<file path="src/rtl/fifo_burst_reader_pkg.sv">
// fifo_burst_reader_pkg: shared state encoding and counter width helpers
// for the FIFO burst reader.
package fifo_burst_reader_pkg;

    typedef enum logic [1:0] {
        IDLE  = 2'd0,
        HOLD  = 2'd1,
        LASTQ = 2'd2
    } burstState_t;

    // Bits needed for a beat counter that reaches burstLen without wrapping
    function automatic int unsigned beatWidth(input int unsigned burstLen);
        return (burstLen < 1) ? 1 : $clog2(burstLen + 1);
    endfunction

    // Bits needed for an idle timer that saturates at timeout
    function automatic int unsigned timerWidth(input int unsigned timeout);
        return (timeout < 1) ? 1 : $clog2(timeout + 1);
    endfunction

endpackage

</file>
<file path="src/rtl/fifo_burst_reader_timer.sv">
// burst_idle_timer: saturating idle counter with synchronous clear,
// increment enable and a terminal flag. Only built when
// MY_BURST_TIMEOUT_EN is defined.
module burst_idle_timer #(
    parameter int unsigned MyWidth = 5,
    parameter int unsigned MyLimit = 16
) (
    input  logic myClk,
    input  logic myRst,
    input  logic myClr,
    input  logic myInc,
    output logic atLimit_c
);

    logic [MyWidth-1:0] count;

    // Count idle cycles, hold at the limit, restart on clear
    always_ff @(posedge myClk or posedge myRst) begin
        if (myRst) begin
            count <= '0;
        end else if (myClr) begin
            count <= '0;
        end else if (myInc && (count != MyWidth'(MyLimit))) begin
            count <= count + MyWidth'(1);
        end
    end

    assign atLimit_c = (count == MyWidth'(MyLimit));

endmodule

</file>
<file path="src/rtl/fifo_burst_reader.sv">
// fifo_burst_reader: pops the async FIFO's show-ahead read port and
// re-emits the words as first/last framed bursts of up to MyBurstLen
// words on a valid/ready stream.
// Optional feature macro: MY_BURST_TIMEOUT_EN closes a partial burst
// after MyTimeout idle cycles; without it a partial burst waits for data.
module fifo_burst_reader
    import fifo_burst_reader_pkg::*;
#(
    parameter int unsigned MyDepthSize = 8,
    parameter int unsigned MyBurstLen  = 4,
    parameter int unsigned MyTimeout   = 16
) (
    input  logic                   myRclk,
    input  logic                   myRrst,
    output logic                   myRreq,
    input  logic                   myRempty,
    input  logic [MyDepthSize-1:0] myRdata,
    output logic                   myOutValid,
    input  logic                   myOutReady,
    output logic [MyDepthSize-1:0] myOutData,
    output logic                   myOutFirst,
    output logic                   myOutLast,
    output logic                   myBusy
);

    localparam int unsigned BeatW = beatWidth(MyBurstLen);
    localparam logic [BeatW-1:0] BeatOne  = BeatW'(1);
    localparam logic [BeatW-1:0] BeatFull = BeatW'(MyBurstLen);
    localparam burstState_t RestartState = (MyBurstLen == 1) ? LASTQ : HOLD;

    // Reject degenerate configurations at elaboration
    if (MyBurstLen < 1 || MyTimeout < 1) begin : gBadParam
        $error("fifo_burst_reader: MyBurstLen and MyTimeout must be >= 1");
    end

    burstState_t            state;
    burstState_t            nextState;
    logic [MyDepthSize-1:0] holdData;
    logic                   holdFirst;
    logic [BeatW-1:0]       beat;
    logic                   outFree;
    logic                   popNow;
    logic                   loadOut;
    logic                   loadLast;
    logic                   timerHit;

    assign outFree = !myOutValid || myOutReady;
    assign myRreq  = popNow;

`ifdef MY_BURST_TIMEOUT_EN
    localparam int unsigned TimerW = timerWidth(MyTimeout);

    logic timerClr;

    // Timer only runs in HOLD between pops
    assign timerClr = popNow || (state != HOLD);

    burst_idle_timer #(
        .MyWidth (TimerW),
        .MyLimit (MyTimeout)
    ) uIdleTimer (
        .myClk     (myRclk),
        .myRst     (myRrst),
        .myClr     (timerClr),
        .myInc     (!timerClr),
        .atLimit_c (timerHit)
    );
`else
    assign timerHit = 1'b0;
`endif

    // State register
    always_ff @(posedge myRclk or posedge myRrst) begin
        if (myRrst) begin
            state <= IDLE;
        end else begin
            state <= nextState;
        end
    end

    // Next state, pop request and output-load decode
    always_comb begin
        nextState = state;
        popNow    = 1'b0;
        loadOut   = 1'b0;
        loadLast  = 1'b0;
        unique case (state)
            IDLE: begin
                popNow = !myRempty && !myRrst;
                if (popNow) begin
                    nextState = RestartState;
                end
            end
            HOLD: begin
                popNow = !myRempty && outFree && !myRrst;
                if (popNow) begin
                    loadOut = 1'b1;
                    if ((beat + BeatOne) == BeatFull) begin
                        nextState = LASTQ;
                    end
                end else if (timerHit && outFree) begin
                    loadOut   = 1'b1;
                    loadLast  = 1'b1;
                    nextState = IDLE;
                end
            end
            LASTQ: begin
                popNow = !myRempty && outFree && !myRrst;
                if (outFree) begin
                    loadOut   = 1'b1;
                    loadLast  = 1'b1;
                    nextState = popNow ? RestartState : IDLE;
                end
            end
            default: begin
                nextState = IDLE;
            end
        endcase
    end

    // Hold register and beat counter: capture the FIFO head on every pop
    always_ff @(posedge myRclk or posedge myRrst) begin
        if (myRrst) begin
            holdData  <= '0;
            holdFirst <= 1'b0;
            beat      <= '0;
        end else if (popNow) begin
            holdData  <= myRdata;
            holdFirst <= (state != HOLD);
            beat      <= (state == HOLD) ? (beat + BeatOne) : BeatOne;
        end
    end

    // Output register: load from hold, drop valid once accepted
    always_ff @(posedge myRclk or posedge myRrst) begin
        if (myRrst) begin
            myOutValid <= 1'b0;
            myOutData  <= '0;
            myOutFirst <= 1'b0;
            myOutLast  <= 1'b0;
        end else if (loadOut) begin
            myOutValid <= 1'b1;
            myOutData  <= holdData;
            myOutFirst <= holdFirst;
            myOutLast  <= loadLast;
        end else if (myOutReady) begin
            myOutValid <= 1'b0;
        end
    end

    // Busy flag tracks the registered state
    always_ff @(posedge myRclk or posedge myRrst) begin
        if (myRrst) begin
            myBusy <= 1'b0;
        end else begin
            myBusy <= (nextState != IDLE);
        end
    end

endmodule

</file>
<file path="config.mk">
export PLATFORM = ihp-sg13g2
export DESIGN_NAME = fifo_burst_reader
export DESIGN_NICKNAME = d
export VERILOG_FILES = /design/src/rtl/fifo_burst_reader_pkg.sv /design/src/rtl/fifo_burst_reader_timer.sv /design/src/rtl/fifo_burst_reader.sv
export SDC_FILE = /design/constraint.sdc
export NUM_CORES = 1
export LEC_CHECK = 0
export CORE_MARGIN = 24
export CORE_UTILIZATION = 41
export DETAILED_ROUTE_END_ITERATION = 10
export DONT_BUFFER_PORTS = 1
export PLACE_DENSITY_LB_ADDON = 0.1
export SYNTH_ARGS = -nofsm -noshare
export SYNTH_HDL_FRONTEND = slang
export SYNTH_SLANG_ARGS = --single-unit
</file>
<file path="constraint.sdc">
create_clock -name myRclk -period 1.2 [get_ports myRclk]
set_input_delay 0.24 -clock myRclk [delete_from_list [all_inputs] [get_ports myRclk]]
set_output_delay 0.24 -clock myRclk [all_outputs]
set_load 0.1 [all_outputs]
</file>
### Yosys cells after proc, flatten, opt, wreduce, memory -nomap -nowiden

Cells that the tools add are included.

* equal/unequal tests: 4
* reductions and logical operators: 11
* $lt $le $gt $ge: 0
* div/mod/pow operators: 0
* add/subtract/negate cells: 1
* shifts and indexed selects: 0
* bitwise gates (word level): 0
* multiply operators: 0
* muxes and demuxes: 14

Operators by type and width (number)
* 2-to-1 mux 2 bit: 4
* 2-to-1 mux 1 bit: 6
* case mux 2 bit (3 select lines): 1
* case mux 1 bit (2 select lines): 2
* nonzero test 2 bit: 2
* adder 3 x 1 -> 3 bit (second input constant): 1
* equality test 3 bit (second input constant): 1
* logical AND 1 bit: 3
* logical NOT 1 bit: 3
* 2-to-1 mux 3 bit: 1
* equality test 2 x 1 -> 1 bit (second input constant): 1
* equality test 2 bit (second input constant): 1
* logical NOT 2 bit: 1
* inequality test 2 x 1 -> 1 bit (second input constant): 1
* OR reduction 2 bit: 1
* logical OR 1 bit: 1

* ROM bits: 0
* register bits after elaboration: 26
* memories: 0
* input bits: 12
* bits in writable memories: 0
* latch bits: 0

### Longest topological paths before layout

Gate-level depths: netlist (run 1).

* depth after elaboration: 8
* depth in mapped cells: 6

### Worst setup path after synthesis (run 1)

No wires, ideal clock.

* kind: reg2out
* from: register myOutValid
* to: output port myRreq
* setup slack: -0.227 ns
* arrival: 1.187 ns
* stages on the path, launching flop included: 6
* cell sequence: dfrbpq_1 -> nand3b_1 -> nand2_2 -> nand2b_2 -> buf_8 -> inv_1

* cells in the longest elaborated chain, start to end: 5

RTL lines
* start, declared: RTL line fifo_burst_reader.sv:18 `output logic myOutValid,`
* start signal, assigned: RTL line fifo_burst_reader.sv:137 `myOutValid <= 1'b0;`
* start signal, assigned: RTL line fifo_burst_reader.sv:142 `myOutValid <= 1'b1;`
* start signal, assigned: RTL line fifo_burst_reader.sv:147 `myOutValid <= 1'b0;`
* logical NOT 1 bit: RTL line fifo_burst_reader.sv:47 `assign outFree = !myOutValid || myOutReady;`
* logical OR 1 bit: RTL line fifo_burst_reader.sv:47
* logical AND 1 bit (2 in a row): RTL line fifo_burst_reader.sv:95, fifo_burst_reader.sv:108
* case mux 1 bit (2 select lines): RTL line fifo_burst_reader.sv:87 `unique case (state)`
* end, declared: RTL line fifo_burst_reader.sv:15 `output logic myRreq,`

No other way between the ends.

### Worst setup path after layout (run 1)

* from: register state[1]
* to: output port myRreq

* cells in the longest elaborated chain, start to end: 3
* elaborated cells between the ends (all ways): 5
* those cells by class: 2 x eq/ne; 1 x mux; 2 x reduce/logical

RTL lines
* start, declared: RTL line fifo_burst_reader.sv:36 `burstState_t state;`
* start signal, assigned: RTL line fifo_burst_reader.sv:77 `state <= nextState;`
* equality test 2 x 1 -> 1 bit / equality test 2 bit (equally long branches): RTL line fifo_burst_reader.sv:87
* OR reduction 2 bit (no source line)
* case mux 1 bit (2 select lines) *: RTL line fifo_burst_reader.sv:87

Mark *: on every way between the ends. The rest lies on a longest branch, timed or not.

==> results of run 1 <==
-- cell type report --
| cell class | instances | area, sq um |
|---|---|---|
| clock inverter | 2 | 10.9 |
| fill | 281 | 2490 |
| clock buffer | 6 | 79.8 |
| sequential | 26 | 1280 |
| inverter | 6 | 34.5 |
| multi-input combinational | 54 | 671 |
| timing repair buffer | 25 | 240 |
-- cell families (layout without fill, tap and decap cells) --
logic type / Yosys count / count (layout) / share of synthesized area
flops: 26 / 26 / 0.617
simple gates: 22 / 22 / 0.102
mux: 18 / 18 / 0.159
compound gates: 14 / 14 / 0.0624
buf+inv: 10 / 39 / 0.0598
-- layout by cell type, fill, tap and decap left out, types with 2 or more instances in the layout --
cell type and instances:
sg13g2_a21oi_1 5, sg13g2_buf_1 14, sg13g2_buf_2 11, sg13g2_buf_4 5, sg13g2_dfrbpq_1 24, sg13g2_dfrbpq_2 2, sg13g2_inv_1 7, sg13g2_mux2_1 17
sg13g2_nand2_1 5, sg13g2_nand3_1 2, sg13g2_nor2b_1 3, sg13g2_nor3_1 2, sg13g2_o21ai_1 8
-- final timing paths --
check / end / cells past startpoint / slack, ps / startpoint
min reg2reg: beat[2] / 2 / 320 / beat[2]
max reg2reg: holdData[5] / 6 / 130 / state[1]
min: holdData[2] / 1 / 170 / myRdata[2]
max: myRreq / 5 / 70 / state[1]
max in group asynchronous: holdData[6] / 2 / 580 / myRrst
min in group asynchronous: myBusy / 1 / 330 / myRrst
-- sequential cells by signal, summed over array words and instances (netlist names) --
register / count
myOutData: 8
myBusy: 1
holdData: 8
myOutValid: 1
myOutFirst: 1
beat: 3
myOutLast: 1
holdFirst: 1
state: 2
-- power breakdown --
group / internal, mW / total [mW] / switching [mW]
combinational: 0.314 / 1.07 / 0.758
sequential: 1.60 / 1.76 / 0.157
clock: 0.168 / 0.353 / 0.184
total: 2.08 / 3.18 / 1.10
-- repair_timing --
action                     4_1_cts  5_1_grt
setup buffers                    0        3
setup endpoints to repair        0        1
hold endpoints to repair         0        0
gates resized for setup          0        2
-- cell usage after synthesis --
| cell type | number | share of area |
|---|---|---|
| sg13g2_nand3_1 | 2 | 0.0088 |
| sg13g2_nand3b_1 | 1 | 0.0062 |
| sg13g2_buf_16 | 1 | 0.022 |
| sg13g2_inv_1 | 6 | 0.016 |
| sg13g2_or2_2 | 1 | 0.0053 |
| sg13g2_mux2_1 | 17 | 0.15 |
| sg13g2_mux2_2 | 1 | 0.0097 |
| sg13g2_nor2b_1 | 4 | 0.018 |
| sg13g2_nor2_2 | 1 | 0.0053 |
| sg13g2_dfrbpq_1 | 26 | 0.62 |
| sg13g2_a22oi_1 | 1 | 0.0053 |
| sg13g2_o21ai_1 | 8 | 0.035 |
| sg13g2_buf_4 | 1 | 0.0070 |
| sg13g2_nor2_1 | 1 | 0.0035 |
| sg13g2_nand2_1 | 5 | 0.018 |
| sg13g2_buf_1 | 1 | 0.0035 |
| sg13g2_nor3_1 | 2 | 0.0088 |
| sg13g2_nand2b_1 | 1 | 0.0044 |
| sg13g2_and4_1 | 1 | 0.0070 |
| sg13g2_nand4_1 | 1 | 0.0053 |
| sg13g2_nand2_2 | 1 | 0.0053 |
| sg13g2_nand2b_2 | 1 | 0.0070 |
| sg13g2_a21oi_1 | 5 | 0.022 |
| sg13g2_buf_8 | 1 | 0.011 |
-- worst max-delay path, stage by stage (launching register included) --
cell and delay, ps:
sg13g2_dfrbpq_2 210, sg13g2_buf_1 110, sg13g2_o21ai_1 130, sg13g2_nand2b_2 100, sg13g2_inv_2 60, sg13g2_buf_16 90
-- layer usage --
layer | part of all wire | vias up | GRT usage
Metal5 | 0 | - | 0
Metal3 | 0.48 | 11 | 0.0608
Metal4 | 0.011 | 0 | 0
Metal2 | 0.51 | 329 | 0.0858
Metal1 | - | 384 | -
==> flow_summary.yaml, run 1 <==
global_route:
  gr-total-overflow: 0
  grt_pass1_vias: 798
  grt_util_overall: 0.0359
  grt_antenna_before_repair: 0
  grt_first_pass_wirelength_um: 5350
  grt_start_max_net_pins: 9
timing:
  finalCritPeriodShare: 0.944
  slew_headroom: 0.833
  hold_viol: 0
  worst_slack_ps: 67.5
  total_count_of_max_transition_violations_in_the_final_report: 0
  timing.final.crit_period_ps: 1130
  finalSetupViolCount: 0
  setup-tns-final_ps: 0
  slew_at_the_pin_closest_to_its_max_slew_limit_ps: 418
  worst_clock_skew_ps: 1.16
  fin_hold_ws_ps: 172
  max_freq_ghz: 0.883
  drv_fanout: 0
placement:
  gp_congestion: 0.494
  io_buffers: 0
  dpl_wire_length_um: 2690
  detailedPlace.worstSlack_ps: 99.4
  place_area_sq_um: 2200
  numPlacedInstances: 108
clock_tree:
  cts.hold.buffers_added: 0
  clockBufferDepth: 2
  insertion_delay_ps: 190
  cts_tree: "done"
  tritoncts.num_buffers: 5
  clock_tree.root_cell: "sg13g2_buf_4"
  clk_pin_slew_ps: 50
  htreeDepth: 2
  clock_sink_count: 26
floorplan:
  rows: 18
  core_area_sq_um: 4800
  tap-cell-count: 0
  die_area_sq_um: 14200
  die_width_um: 119
  die_h_um: 119
  floorplan.initialDensity: 0.430
  io_pins: 25
critical_path:
  required_ps: 960
  worstSetupStartpointType: "register"
  timing_worst_setup_path_type: "register to output port"
  timing.critical_path.arrival_ps: 890
  timing.critical_path.to_type: "output port"
  critical_path_peak_fanout: 6
yosys:
  synth-seq-cells: 26
  synth.lib_cells_used.distinct: 24
  mapped_avg_cell_area_sq_um: 22.9
  synth-warning-count: 1
  seq_area_frac_synth: 0.617
  number_of_instances_in_the_synthesized_netlist: 90
  mappedNetlistNets: 102
  netlist_area_sq_um: 2060
final_layout:
  design.final.nets: 130
  layout.cells.non_filler: 119
  area_growth_pct: 12.0
  finish.utilization: 0.482
  finalInstanceArea_sq_um: 2310
  antenna_cells_inserted: 0
  final_layout_size_suffix_gt1_frac: 0.218
detailed_routing:
  wl_metal3_um: 1630
  drt_iter0_markers: 56
  drc_violation_count_after_routing: 0
  routed_via_count: 724
  wl_um: 3400
  post_drt_via_cell_ratio: 6.08
  route.antenna.remaining_nets: 0
  avgRoutedWirePerCell_um: 28.6
  pre_repair_dr_iteration_count: 4
  drt-metal2-wl_um: 1730
  wl_metal4_um: 39
min_path:
  hold_path_class: "input port to register"
pwr:
  design_power_total_mw: 3.18
  cellPowerDensity_nw_per_um2: 1380
  vdd_drop_max_mv: 7.70
  power_leakage_nw: 168
run:
  maxCapViolCount: 0
status:
  status: "finished clean"
(Power assumes the default switching activity.)
==> inputs of run 2 (changes only) <==
Settings changed: ABC_AREA set to 1.
Clock period 1.2 ns to 1 ns, I/O delays scaled along.
==> run 2 against run 1 <==
Sequential power rose by 20%; utilization increased by 5.4 points; clock skew rose by 3.5 ps; wire length grew 20%; die area up 5.2%; critical path depth increased by 1; power increased by 26%; critical path type unchanged; critical endpoint unchanged.
==> flow_summary.yaml, run 2 <==
critical_path:
  timing.critical_path.arrival_ps: 790
  worstPathCellList: "inv_2 -> nor2_2 -> nor2_2 -> nand2_2 -> nand2_2 -> buf_16"
  crit_end: "myRreq"
  cp_num_cells: 6
  timing.rr.start: "state[1]"
  critical_path_peak_fanout: 2
  cell_class_contributing_the_biggest_share_of_worst_path_delay: "simple AND/OR/NAND/NOR gates"
  required_ps: 800
  worstSetupStartpointType: "register"
  depth_of_the_worst_register_to_register_path: 7
  timing.critical_path.to_type: "output port"
  critical_path_startpoint: "myOutValid"
  cpMaxStageDelayCell: "sg13g2_dfrbpq_2"
  crit_buf_inv: 2
  timing_worst_setup_path_type: "register to output port"
  setup.reg_to_reg.worst_slack_ps: 50
  worst_path_largest_cell_delay_ps: 190
  crit-reg2reg-capture: "holdData[5]"
timing:
  max_freq_ghz: 1.01
  slew_at_the_pin_closest_to_its_max_slew_limit_ps: 234
  grt_setup_unrepaired: "true"
  setup-tns-final_ps: 0
  slew_headroom: 0.907
  drv_fanout: 0
  worst_clock_skew_ps: 4.62
  finalSetupViolCount: 0
  total_count_of_max_transition_violations_in_the_final_report: 0
  finalCritPeriodShare: 0.992
  hold_viol: 0
  timing.final.crit_period_ps: 992
pwr:
  pint_mw: 2.60
  p_sw_mw: 1.41
  cellPowerDensity_nw_per_um2: 1490
  vdd_drop_max_mv: 10.6
  combPwrFrac: 0.369
  power_leakage_nw: 163
  power_frac_clock: 0.103
  seqPwrFrac: 0.528
  netSwitchingFraction: 0.352
final_layout:
  design.final.nets: 192
  final_layout_size_suffix_gt1_frac: 0.328
  antenna_cells_inserted: 0
  fill_cells: 285
  area_growth_pct: 20.0
  finish.utilization: 0.536
  layout.cells.non_filler: 180
  biggestRegsByFlops: "holdData: 8 flops, myOutData: 8 flops, beat: 3 flops"
  most_frequent_cells_in_the_layout: "sg13g2_nand2_1, sg13g2_nand3_1, sg13g2_nand2_2, sg13g2_dfrbpq_1, sg13g2_buf_1"
  most_common_cell_after_layout_fill_and_taps_aside: "sg13g2_nand2_1"
placement:
  io_buffers: 0
  gp_congestion: 0.484
  numPlacedInstances: 163
  dpl_wire_length_um: 3030
clock_tree:
  cts_tree: "done"
  clockBufferDepth: 2
  insertion_delay_ps: 200
  clk_pin_slew_ps: 50
  cts.hold.buffers_added: 0
  tritoncts.num_buffers: 5
  htreeDepth: 2
  clock_tree.root_cell: "sg13g2_buf_4"
  clock_sink_count: 26
detailed_routing:
  wl_metal3_um: 1900
  wl_metal4_um: 53
  pre_repair_dr_iteration_count: 4
  drt-metal2-wl_um: 2120
  avgRoutedWirePerCell_um: 22.6
  wl_um: 4070
  drt_iter0_markers: 57
  route.antenna.remaining_nets: 0
  post_drt_via_cell_ratio: 5.37
  drc_violation_count_after_routing: 0
  routed_via_count: 966
floorplan:
  io_pins: 25
  die_h_um: 122
  die_width_um: 122
  tap-cell-count: 0
  core_area_sq_um: 5030
  die_area_sq_um: 14900
  rows: 18
  floorplan.initialDensity: 0.447
yosys:
  seq_area_frac_synth: 0.567
  number_of_instances_in_the_synthesized_netlist: 138
  synthMostInstantiatedCell: "sg13g2_nand2_1"
  netlist_area_sq_um: 2250
  synth-warning-count: 1
  synth_flop_cell: "sg13g2_dfrbpq_1"
  mapped_avg_cell_area_sq_um: 16.3
  synthTopCellsByArea: "sg13g2_dfrbpq_1, sg13g2_nand2_1, sg13g2_nand3_1"
  synth.top_cells.by_count: "sg13g2_nand2_1, sg13g2_nand3_1, sg13g2_dfrbpq_1, sg13g2_nand2_2, sg13g2_inv_1"
  synth_area_leader_cell: "sg13g2_dfrbpq_1"
  mappedNetlistNets: 150
  synth-seq-cells: 26
  post-synth-top-area-fraction: 0.567
  synth.lib_cells_used.distinct: 15
status:
  status: "finished clean"
min_path:
  hold_start: "myRdata[2]"
  hold_path_class: "input port to register"
global_route:
  grt_start_max_net_pins: 9
  gr-total-overflow: 0
  grt_util_overall: 0.0407
  grt_antenna_before_repair: 0
  grt_first_pass_wirelength_um: 6310
  grt_pass1_vias: 1003
run:
  maxCapViolCount: 0
-- run 2: changes by cell type after synthesis, sizes merged, moves of 2 or more --
| cell | previous run | this run |
|---|---|---|
| inv | 6 | 12 |
| a21oi | 5 | 1 |
| nand2 | 6 | 55 |
| nor2 | 2 | 8 |
| mux2 | 18 | 0 |
| nand2b | 2 | 0 |
| o21ai | 8 | 0 |
| nand3 | 2 | 27 |
| nor2b | 4 | 1 |
-- run 2: layout make-up --
type                    instances  area, sq um  share of cell area
multi-input cells              95          847               0.314
flip-flops and latches         26         1280               0.474
repair buffers                 40          412               0.153
clock inverters                 2         10.9             0.00404
inverters                      12         74.4              0.0276
clock buffers                   5         72.6              0.0269
-- run 2: layer usage --
| layer | GRT usage | vias to the layer above | share of wire |
|---|---|---|---|
| Metal2 | 0.0960 | 416 | 0.52 |
| Metal4 | 0 | 0 | 0.013 |
| Metal1 | - | 546 | - |
| Metal5 | 0 | - | 0 |
| Metal3 | 0.0697 | 4 | 0.47 |
-- run 2: kinds of logic after synthesis --
family,after synthesis,share of synthesized area
XOR/XNOR,1,0.00646
AND/OR/NAND/NOR,93,0.360
AO/OA/AOI/OAI,1,0.00404
flip-flops,26,0.567
buffers and inverters,17,0.0622
-- run 2: worst min path at each step --
stage                         to  depth (start not counted)
finish               holdData[2]                          2
CTS                  holdData[7]                          2
detailed placement  myOutData[6]                          2
global placement       myOutLast                          2
floorplan           myOutData[0]                          2
global route         holdData[1]                          2
-- run 2: power groups by stage --
stage | sequential [mW] | clock (mW) | combinational, mW
final | 2.12 | 0.413 | 1.48
after global routing | 2.16 | 0.468 | 1.59
after CTS | 2.12 | 0.426 | 1.47
after detailed placement | 2.14 | 0 | 1.43
after global placement | 2.13 | 0 | 1.42
after floorplan | 2.71 | 0 | 0.519
-- run 2: timing repair --
| item | 4_1_cts | 5_1_grt |
|---|---|---|
| endpoints found under the setup margin | 6 | 23 |
| setup buffers | 7 | 3 |
| resized for setup | 6 | 9 |
| pin swaps | 4 | 4 |
-- run 2: per-stage QoR --
step / instance area [sq um] / hold slack (ps) / power [mW] / setup WS [ps]
4_1_cts: 2640 / 85.4 / 4.02 / -8.05
3_3_place_gp: 2480 / 274 / 3.56 / 18.3
5_1_grt: 2700 / 70.1 / 4.22 / -64.0
2_1_floorplan: 2250 / 266 / 3.23 / 33.0
3_5_place_dp: 2480 / 278 / 3.57 / -2.97
6_report: 2700 / 89.5 / 4.01 / 8.09
